[config.mk]
export PLATFORM = asap7
export DESIGN_NAME = pipe_parity_check_flat
export DESIGN_NICKNAME = d
export VERILOG_FILES = /design/src/rtl/pipe_parity_check_if.sv /design/src/rtl/pipe_parity_check.sv /design/src/flat_wrapper.sv
export SDC_FILE = /design/constraint.sdc
export NUM_CORES = 1
export LEC_CHECK = 0
export BUFFER_PORTS_ARGS = -buffer_cell BUFx4_ASAP7_75t_R
export CORE_ASPECT_RATIO = 0.8
export CORE_MARGIN = 1
export CORE_UTILIZATION = 36
export CORNER = BC
export CTS_CLUSTER_SIZE = 12
export DETAILED_ROUTE_END_ITERATION = 6
export PLACE_DENSITY = 0.57
export SYNTH_ARGS = -nofsm -noshare
export SYNTH_HDL_FRONTEND = slang
export SYNTH_SLANG_ARGS = --single-unit
[constraint.sdc]
# times in ps, capacitances in fF
create_clock -name clk -period 600 [get_ports clk]
set_clock_uncertainty 20 [all_clocks]
set_input_delay 120 -clock clk [delete_from_list [all_inputs] [get_ports clk]]
set_output_delay 120 -clock clk [all_outputs]
set_load 2 [all_outputs]
[src/rtl/pipe_parity_check_if.sv]
// Word/status bundle for the pipelined parity checker.
// The master side drives received words and clears; the slave side is the checker.
interface pipe_parity_check_if #(
    parameter int WIDTH = 10,
    parameter int CNT_W = 16
);
    logic             in_valid;
    logic [WIDTH-1:0] in_data;
    logic             in_parity;
    logic             err_clr;
    logic             out_valid;
    logic             out_err;
    logic             err_sticky;
    logic [CNT_W-1:0] err_count;

    modport master (
        output in_valid, in_data, in_parity, err_clr,
        input  out_valid, out_err, err_sticky, err_count
    );

    modport slave (
        input  in_valid, in_data, in_parity, err_clr,
        output out_valid, out_err, err_sticky, err_count
    );
endinterface

[src/rtl/pipe_parity_check.sv]
// Receive-side parity checker: a registered XOR tree of 6-input groups over
// {in_parity, in_data}, with a valid bit riding alongside and sticky/saturating status.
module pipe_parity_check #(
    parameter int WIDTH = 10,
    parameter int ODD   = 0,
    parameter int CNT_W = 16
) (
    input  logic                  clk,
    input  logic                  rst_n,
    pipe_parity_check_if.slave    bus
);
    localparam int VW = WIDTH + 1;

    function automatic int calc_lat(input int w);
        int     s;
        longint p;
        s = 1;
        p = 6;
        while (p < longint'(w)) begin
            p = p * 6;
            s = s + 1;
        end
        return s;
    endfunction

    function automatic int stage_w(input int w, input int s);
        int r;
        r = w;
        for (int i = 0; i < s; i++) r = (r + 5) / 6;
        return r;
    endfunction

    localparam int   LAT     = calc_lat(VW);
    localparam logic ODD_BIT = (ODD != 0);

    // Each stage pads its input up to whole 6-bit groups and registers one XOR per group.
    for (genvar s = 0; s < LAT; s++) begin : stg
        localparam int IW = stage_w(VW, s);
        localparam int OW = stage_w(VW, s + 1);

        logic [IW-1:0]   din;
        logic            vin;
        logic [OW*6-1:0] padded;
        logic [OW-1:0]   grp;
        logic [OW-1:0]   dout;
        logic            vout;

        if (s == 0) begin : g_first
            assign din = {bus.in_parity, bus.in_data};
            assign vin = bus.in_valid;
        end else begin : g_next
            assign din = stg[s-1].dout;
            assign vin = stg[s-1].vout;
        end

        assign padded = (OW*6)'(din);

        always_comb begin
            grp = '0;
            for (int g = 0; g < OW; g++) grp[g] = ^padded[g*6 +: 6];
        end

        always_ff @(posedge clk or negedge rst_n) begin
            if (!rst_n) begin
                dout <= '0;
                vout <= 1'b0;
            end else begin
                dout <= grp;
                vout <= vin;
            end
        end
    end

    logic             out_valid;
    logic             out_err;
    logic             err_sticky;
    logic [CNT_W-1:0] err_count;

    assign out_valid = stg[LAT-1].vout;
    assign out_err   = out_valid & (stg[LAT-1].dout[0] ^ ODD_BIT);

    // A clear coinciding with a new error leaves exactly that one error recorded.
    always_ff @(posedge clk or negedge rst_n) begin
        if (!rst_n) begin
            err_sticky <= 1'b0;
            err_count  <= '0;
        end else if (bus.err_clr) begin
            err_sticky <= out_err;
            err_count  <= out_err ? CNT_W'(1) : '0;
        end else if (out_err) begin
            err_sticky <= 1'b1;
            if (err_count != '1) err_count <= err_count + CNT_W'(1);
        end
    end

    assign bus.out_valid  = out_valid;
    assign bus.out_err    = out_err;
    assign bus.err_sticky = err_sticky;
    assign bus.err_count  = err_count;
endmodule

[src/flat_wrapper.sv]
// flat-port wrapper written by rule: the top's interface ports become plain ports
module pipe_parity_check_flat 
#(
    parameter int WIDTH = 10,
    parameter int ODD   = 0,
    parameter int CNT_W = 16
)
  (clk, rst_n, bus_in_valid, bus_in_data, bus_in_parity, bus_err_clr, bus_out_valid, bus_out_err, bus_err_sticky, bus_err_count);
  pipe_parity_check_if #(.WIDTH(WIDTH), .CNT_W(CNT_W)) bus_i ();
  input  logic clk;
  input  logic rst_n;
  input wire logic [$bits(bus_i.in_valid)-1:0] bus_in_valid;
  input wire logic [$bits(bus_i.in_data)-1:0] bus_in_data;
  input wire logic [$bits(bus_i.in_parity)-1:0] bus_in_parity;
  input wire logic [$bits(bus_i.err_clr)-1:0] bus_err_clr;
  output wire logic [$bits(bus_i.out_valid)-1:0] bus_out_valid;
  output wire logic [$bits(bus_i.out_err)-1:0] bus_out_err;
  output wire logic [$bits(bus_i.err_sticky)-1:0] bus_err_sticky;
  output wire logic [$bits(bus_i.err_count)-1:0] bus_err_count;
  assign bus_i.in_valid = bus_in_valid;
  assign bus_i.in_data = bus_in_data;
  assign bus_i.in_parity = bus_in_parity;
  assign bus_i.err_clr = bus_err_clr;
  assign bus_out_valid = bus_i.out_valid;
  assign bus_out_err = bus_i.out_err;
  assign bus_err_sticky = bus_i.err_sticky;
  assign bus_err_count = bus_i.err_count;
  pipe_parity_check #(.WIDTH(WIDTH), .ODD(ODD), .CNT_W(CNT_W)) u_core (.clk(clk), .rst_n(rst_n), .bus(bus_i));
endmodule
==> impl_metrics.json, run 1 <==
{
  "fp.coreArea_um2": 54.24,
  "crit_arrival_ps": 195,
  "final_common_cell": "BUFx4",
  "cts_setup_buffers": 0,
  "antenna_left": 0,
  "hold_buffers": 0,
  "hold_start": "u_core.stg[0].vout",
  "finalCritPeriodShare": 0.5583,
  "grtUsageTotal": 0.05543,
  "finalMaxSlewViolations": 0,
  "critPathMaxFanout": 15,
  "cts_buffers": 3,
  "syn_inst": 140,
  "dp_hpwl_um": 307.9,
  "period_needed_ps": 335.0,
  "num_vias": 1503,
  "nets": 205,
  "rrSetupSlack_ps": 371,
  "syn_area_per_cell_um2": 0.1464,
  "startpoint_type": "flop",
  "finalHoldViolCount": 0,
  "avgRoutedWirePerCell_um": 1.684,
  "first_iter_violations": 51,
  "ys.warnings.count": 1,
  "status": "finished clean",
  "firstDrtPassIters": 2,
  "clock_sinks": 22,
  "crit_type": "flop to primary output",
  "synth_seq_cells": 22,
  "clock_latency_ps": 36,
  "grt_max_degree": 23,
  "tritoncts": "built",
  "fin_tns_setup_ps": 0,
  "cp.required_ps": 460,
  "io_pins": 34,
  "clk_pin_slew_ps": 29,
  "n_antenna_cell": 0,
  "fmax_mhz": 2985,
  "ir_worst_vdd_mv": 1.362,
  "endpoint": "bus_out_err",
  "overflow": 0,
  "max_slew_margin": 0.7006,
  "synth_cell_type_count": 29,
  "cts_resized": 0,
  "r2r_end": "u_core.bus.err_count[0]",
  "min_path_cells": 1,
  "routed_via_density": 6.342,
  "power_density_nw_per_um2": 4509,
  "drive_above_1_share": 0.3386,
  "start_util": 0.3779,
  "worst-r2r-cell-count": 4,
  "final_cell_mix": "BUFx4 (33), INVx1 (22), DFFASRHQNx1 (22), TIEHIx1 (22), OR3x1 (18)",
  "fill_cells": 294,
  "worstMarginPinSlew_ps": 95.79,
  "cp-end-kind": "primary output",
  "synth_area_um2": 20.50,
  "port_buffers": 33,
  "die-area_um2": 91.30,
  "placementRows": 24,
  "grt_pass1_wl_um": 662,
  "clockBufferDepth": 2,
  "drcViolationCount": 0,
  "setup_viol": 0,
  "p_leak_nw": 13.02,
  "cts-htree-levels": 1,
  "max_cap_viol_count": 0,
  "grt_pass1_vias": 1448,
  "cp-startpoint": "u_core.bus.out_valid",
  "hold_path.class": "flop to flop",
  "multi_input_area_um2": 10.28,
  "drt_wl_total_um": 399,
  "root_buffer": "BUFx2",
  "die_w_um": 10.44,
  "r2r-start": "u_core.bus.err_count[6]",
  "rsz0062_at_grt": "false",
  "area.sequential_um2": 8.340,
  "syn_to_final_growth_pct": 24.90,
  "die_h_um": 8.749,
  "power_mw": 0.1154,
  "yosysSeqAreaShare": 0.4068,
  "place.gp.congestion": 0.5496
}
-- critical path: stages (launching register included) --
cell	delay, ps
DFFASRHQNx1	47
OR2x2	33
INVx1	43
BUFx4	33
-- kinds of logic (layout without fill, tap and decap cells) --
family          Yosys count  after routing  share of synthesized area
compound gates           17             17                     0.1287
xor+xnor                 10             10                    0.07824
buf+inv                  31             59                    0.08962
flops                    22             22                     0.4068
other cells               1             22                   0.002134
simple gates             59             59                     0.2945
-- metrics by stage --
step | instances | instance area (um^2) | utilization | hold slack (ps) | setup slack (ps)
floorplan | 161 | 21.42 | - | 10.83 | 347.8
global placement | 233 | 25.31 | 0.4667 | 11.49 | 278.3
detailed placement | 233 | 25.31 | 0.4667 | 11.55 | 276.2
CTS | 237 | 25.60 | 0.4720 | 12.23 | 263.9
global route | 237 | 25.60 | 0.4720 | 13.24 | 256.4
finish | 237 | 25.60 | 0.4720 | 11.88 | 265.0
-- power by group --
| part | internal (mW) | total [mW] | switching (mW) |
|---|---|---|---|
| clock | 0.00781 | 0.0256 | 0.0178 |
| sequential | 0.0445 | 0.0489 | 0.00446 |
| combinational | 0.0209 | 0.0410 | 0.0201 |
| total | 0.0732 | 0.115 | 0.0423 |
-- layer usage --
layer / routed length, um / GRT usage
M4: 49 / 0.03124
M7: 0 / 0
M2: 155 / 0.1227
M5: 10 / 0.01165
M3: 184 / 0.1051
M6: 0 / 0
-- flip-flops by register name, indices dropped and copies added, names as in the netlist --
| register | flops |
|---|---|
| u_core.bus.err_sticky | 1 |
| u_core.bus.err_count | 16 |
| u_core.bus.out_valid | 1 |
| u_core.stg.vout | 1 |
| u_core.stg.dout | 3 |
-- how the worst min path moves through the flow --
stage	endpoint	slack [ps]
6_report	u_core.bus.out_valid	12
5_1_grt	u_core.bus.out_valid	13
4_1_cts	u_core.bus.out_valid	12
3_5_place_dp	u_core.bus.out_valid	12
3_3_place_gp	u_core.bus.out_valid	11
2_1_floorplan	u_core.bus.out_valid	11
-- cell usage after synthesis (all sizes together) --
master	number	area, um^2
AND3	3	0.2624
AND4	11	1.123
AND5	3	0.5249
AO21	1	0.08748
AO211	2	0.4666
AOI211	5	0.8748
BUF	9	0.8748
DFFASRHQN	22	8.340
INV	22	0.9623
NAND2	1	0.08748
NOR2	9	0.7873
NOR3	2	0.4520
OA211	5	0.5832
OA22	1	0.1458
OA31	1	0.2187
OAI21	1	0.1166
OAI22	1	0.1458
OR2	2	0.1750
OR3	21	1.881
OR4	6	0.6269
OR5	1	0.1166
TIEHI	1	0.04374
XNOR2	8	1.283
XOR2	2	0.3208
-- area by class of cell --
cell class,instances,area share
Clock buffer,3,0.008542
Tap cell,48,0.05467
Clock inverter,1,0.002847
Tie cell,22,0.03759
Multi-Input combinational cell,86,0.4015
Inverter,22,0.03759
Timing Repair Buffer,33,0.1315
Sequential cell,22,0.3257
(Power assumes the default switching activity.)
==> run 2, diff against run 1 <==
==> constraint.sdc (replaced) <==
# times in ps, capacitances in fF
create_clock -name clk -period 320 [get_ports clk]
set_clock_uncertainty 20 [all_clocks]
set_input_delay 64 -clock clk [delete_from_list [all_inputs] [get_ports clk]]
set_output_delay 64 -clock clk [all_outputs]
set_load 2 [all_outputs]
==> impl_metrics.json, run 2 (synthesis results as in run 1) <==
{
  "clk_pin_slew_ps": 28,
  "max_slew_margin": 0.7786,
  "overflow": 0,
  "fin_tns_setup_ps": 0,
  "start_util": 0.3779,
  "tritoncts": "built",
  "cp-end-kind": "primary output",
  "period_needed_ps": 276.3,
  "cts_resized": 0,
  "critical-path-max-stage-delay_ps": 46,
  "p_switching_mw": 0.07828,
  "slowest_stage": "DFFASRHQNx1",
  "grt_pass1_vias": 1433,
  "fp.coreArea_um2": 54.24,
  "num_vias": 1482,
  "ir_worst_vdd_mv": 2.744,
  "die_w_um": 10.44,
  "p_clk_frac": 0.259,
  "final_common_cell": "BUFx4",
  "regMostFlops": "u_core.bus.err_count",
  "io_pins": 34,
  "power_density_nw_per_um2": 8841,
  "dpl_cell_area_um2": 25.40,
  "finalMaxSlewViolations": 0,
  "reg.largest.list": "u_core.bus.err_count x16, u_core.stg.dout x3",
  "setup_viol": 0,
  "root_buffer": "BUFx2",
  "status": "finished clean",
  "swShare": 0.3433,
  "drcViolationCount": 0,
  "fmax_mhz": 3619,
  "finalInstanceArea_um2": 25.79,
  "max_cap_viol_count": 0,
  "dp_hpwl_um": 303.7,
  "crit_arrival_ps": 192,
  "largest_reg_flops": 16,
  "grt_pass1_wl_um": 660,
  "rsz0062_at_grt": "false",
  "firstDrtPassIters": 2,
  "grt_max_degree": 23,
  "clockBufferDepth": 2,
  "crit_chain": "OR2x2, INVx1, BUFx4",
  "avgRoutedWirePerCell_um": 1.664,
  "cp.required_ps": 236,
  "clock_sinks": 22,
  "wl_m2_um": 159,
  "clock_latency_ps": 36,
  "drive_above_1_share": 0.3421,
  "cts-htree-levels": 1,
  "port_buffers": 33,
  "hold_path.class": "primary input to flop",
  "syn_to_final_growth_pct": 25.82,
  "final_cell_mix": "BUFx4 (33), INVx1 (22), DFFASRHQNx1 (22), TIEHIx1 (22), OR3x1 (18)",
  "n_antenna_cell": 0,
  "finalHoldViolCount": 0,
  "die-area_um2": 91.30,
  "nets": 206,
  "startpoint_type": "flop",
  "grtUsageTotal": 0.05557,
  "die_h_um": 8.749,
  "wl_m3_um": 179,
  "antenna_left": 0,
  "route.m4.wl_um": 46,
  "p_seq_frac": 0.401,
  "cts_setup_buffers": 0,
  "worstMarginPinSlew_ps": 70.85,
  "place.gp.congestion": 0.5661,
  "hold_buffers": 0,
  "cts_buffers": 3,
  "rrSetupSlack_ps": 91,
  "critPathMaxFanout": 15,
  "placementRows": 24,
  "routed_via_density": 6.227,
  "first_iter_violations": 23,
  "drt_wl_total_um": 396,
  "power.internal_mw": 0.1497,
  "combPwrFrac": 0.339,
  "crit_type": "flop to primary output",
  "p_leak_nw": 13.19,
  "finalCritPeriodShare": 0.8635
}
## run 2: layout make-up
type	count	area, um^2
Fill cell	287	28.45
Multi-Input combinational cell	86	10.28
Sequential cell	22	8.340
Timing Repair Buffer	34	3.455
Tap cell	48	1.400
Inverter	22	0.9623
Tie cell	22	0.9623
Clock buffer	4	0.3937
## run 2: layer usage
metal | share of wire | GRT usage
M2 | 0.40 | 0.1233
M3 | 0.45 | 0.1034
M4 | 0.12 | 0.03344
M5 | 0.028 | 0.01165
M6 | 0 | 0
M7 | 0 | 0
## run 2: path summary, 6_finish.rpt
kind	depth (start not counted)	endpoint	startpoint
max reg2reg	4	u_core.bus.err_count[0]	u_core.bus.err_count[5]
min in group asynchronous	1	u_core.bus.err_count[15]	rst_n
min reg2reg	1	u_core.bus.out_valid	u_core.stg[0].vout
min	1	u_core.stg[0].vout	bus_in_valid
max in group asynchronous	1	u_core.bus.err_count[6]	rst_n
max	3	bus_out_err	u_core.bus.out_valid
## run 2: power groups by stage
stage	clock, mW	sequential [mW]	combinational [mW]
2_1_floorplan	0	0.0930	0.0553
3_3_place_gp	0	0.0938	0.0772
3_5_place_dp	0	0.0940	0.0779
4_1_cts	0.0607	0.0916	0.0780
5_1_grt	0.0630	0.0922	0.0809
6_report	0.0591	0.0915	0.0774
## run 2: critical path: cells and delay by family (launching register included)
family                 cells  cell delay (ps)
and+or+nand+nor            1               34
buffers and inverters      2               74
DFF                        1               46
## run 2: per-stage QoR
stage | worst slack, ps | power, mW | utilization | hold WS [ps] | std cells
floorplan | 107.1 | 0.1482 | - | 10.83 | 161
global placement | 79.44 | 0.1710 | 0.4683 | 11.35 | 234
detailed placement | 76.78 | 0.1718 | 0.4683 | 12.02 | 234
CTS | 42.95 | 0.2303 | 0.4755 | 8.333 | 238
global route | 35.20 | 0.2361 | 0.4755 | 6.658 | 238
finish | 43.67 | 0.2280 | 0.4755 | 9.378 | 238
==> run 3, diff against run 2 <==
==> constraint.sdc (replaced) <==
# times in ps, capacitances in fF
create_clock -name clk -period 320 [get_ports clk]
set_clock_uncertainty 20 [all_clocks]
set_input_delay 16 -clock clk [delete_from_list [all_inputs] [get_ports clk]]
set_output_delay 16 -clock clk [all_outputs]
set_load 2 [all_outputs]
==> impl_metrics.json, run 3 (synthesis results as in run 1) <==
{
  "dp_slack_ps": 96.97,
  "slowest_stage": "DFFASRHQNx1",
  "fill_cells": 298,
  "clk_pin_slew_ps": 30,
  "crit_type": "flop to primary output",
  "p_leak_nw": 13.63,
  "p_switching_mw": 0.08131,
  "cts_resized": 0,
  "worstMarginPinSlew_ps": 97.52,
  "cts_setup_buffers": 0,
  "grt_max_degree": 23,
  "final_cells": 251,
  "final_common_cell": "BUFx4",
  "route.m4.wl_um": 42,
  "status": "finished clean",
  "swShare": 0.3670,
  "fmax_mhz": 4299,
  "largest_reg_flops": 16,
  "fin_ws_ps": 87.37,
  "drcViolationCount": 0,
  "wl_m3_um": 199,
  "cts-htree-levels": 1,
  "dp_hpwl_um": 310.2,
  "power.internal_mw": 0.1402,
  "grt_pass1_vias": 1509,
  "grt_pass1_wl_um": 707,
  "postLayoutCoreUtil": 0.4909,
  "critPathMaxFanout": 15,
  "crit_chain": "OR2x2, INVx1, BUFx4",
  "dp.cells": 233,
  "fin_tns_setup_ps": 0,
  "period_needed_ps": 232.6,
  "clockBufferDepth": 2,
  "hold_slack_ps": 1.142,
  "die_h_um": 8.749,
  "cts_buffers": 3,
  "rsz0062_at_grt": "false",
  "tritoncts": "built",
  "hold_path.class": "primary input to flop",
  "power_mw": 0.2216,
  "final_cell_mix": "BUFx4 (33), INVx1 (22), DFFASRHQNx1 (22), TIEHIx1 (22), OR3x1 (18)",
  "grtUsageTotal": 0.05886,
  "port_buffers": 33,
  "placementRows": 24,
  "hold_buffers": 13,
  "fp.coreArea_um2": 54.24,
  "max_slew_margin": 0.6953,
  "crit_arrival_ps": 197,
  "power_density_nw_per_um2": 8322,
  "die-area_um2": 91.30,
  "syn_to_final_growth_pct": 29.88,
  "combPwrFrac": 0.366,
  "startpoint_type": "flop",
  "overflow": 0,
  "dpl_cell_area_um2": 25.31,
  "setup_viol": 0,
  "n_antenna_cell": 0,
  "io_pins": 34,
  "finalHoldViolCount": 0,
  "max_cap_viol_count": 0,
  "p_clk_frac": 0.218,
  "root_buffer": "BUFx2",
  "ir_worst_vdd_mv": 1.926,
  "routed_via_density": 6.215,
  "start_util": 0.3779,
  "wl_m2_um": 170,
  "nets": 219,
  "first_iter_violations": 60,
  "clock_sinks": 22,
  "cp-end-kind": "primary output",
  "cp-startpoint": "u_core.bus.out_valid",
  "drive_above_1_share": 0.3842,
  "place.gp.congestion": 0.5611,
  "reg.largest.list": "u_core.bus.err_count x16, u_core.stg.dout x3",
  "firstDrtPassIters": 3,
  "r2r-start": "u_core.bus.err_count[6]",
  "finalMaxSlewViolations": 0,
  "clock_latency_ps": 37,
  "antenna_left": 0,
  "finalInstanceArea_um2": 26.62,
  "finalCritPeriodShare": 0.7270,
  "regMostFlops": "u_core.bus.err_count",
  "hold_start": "bus_err_clr",
  "critical-path-max-stage-delay_ps": 47,
  "p_seq_frac": 0.416,
  "cp.required_ps": 284,
  "num_vias": 1560,
  "drt_wl_total_um": 425,
  "die_w_um": 10.44,
  "avgRoutedWirePerCell_um": 1.693
}
run 3: cell count changes in the layout (fill, tap and decap cells not counted):
cell,change
BUFx3,-1
BUFx8,-1
BUFx2,+14
INVx3,+1
run 3: critical path, delay by kind of cell (launching register included):
family	cells	cell delay (ps)
DFF	1	47
and+or+nand+nor	1	33
buffers and inverters	2	76
run 3: path summary, 6_finish.rpt:
| kind | endpoint | cells past startpoint | slack (ps) |
|---|---|---|---|
| setup / recovery | bus_out_err | 3 | 87 |
| hold / removal | u_core.bus.err_count[15] | 4 | 1 |
| setup reg to reg | u_core.bus.err_count[0] | 4 | 90 |
| hold reg to reg | u_core.bus.out_valid | 1 | 13 |
| max in group asynchronous | u_core.bus.err_count[0] | 4 | 259 |
| min in group asynchronous | u_core.bus.err_count[13] | 4 | 4 |
run 3: metal layers:
metal / share of wire / track usage / vias up
M1: - / - / 594
M2: 0.40 / 0.1357 / 865
M3: 0.47 / 0.1123 / 89
M4: 0.099 / 0.02684 / 12
M5: 0.028 / 0.01165 / 0
M6: 0 / 0 / 0
M7: 0 / 0 / -
run 3: area by class of cell:
class / count / area, um^2 / area share
clock buffers: 3 / 0.2187 / 0.008215
clock inverters: 1 / 0.07290 / 0.002738
inverters: 22 / 0.9623 / 0.03614
multi-input cells: 86 / 10.28 / 0.3861
flip-flops and latches: 22 / 8.340 / 0.3133
well taps: 48 / 1.400 / 0.05257
tie cells: 22 / 0.9623 / 0.03614
repair buffers: 47 / 4.389 / 0.1648
run 3: power by group through the flow:
stage,registers (mW),clock network [mW],logic [mW]
floorplan,0.0930,0,0.0553
global placement,0.0942,0,0.0767
detailed placement,0.0944,0,0.0774
CTS,0.0921,0.0504,0.0812
global route,0.0928,0.0525,0.0846
finish,0.0922,0.0483,0.0811
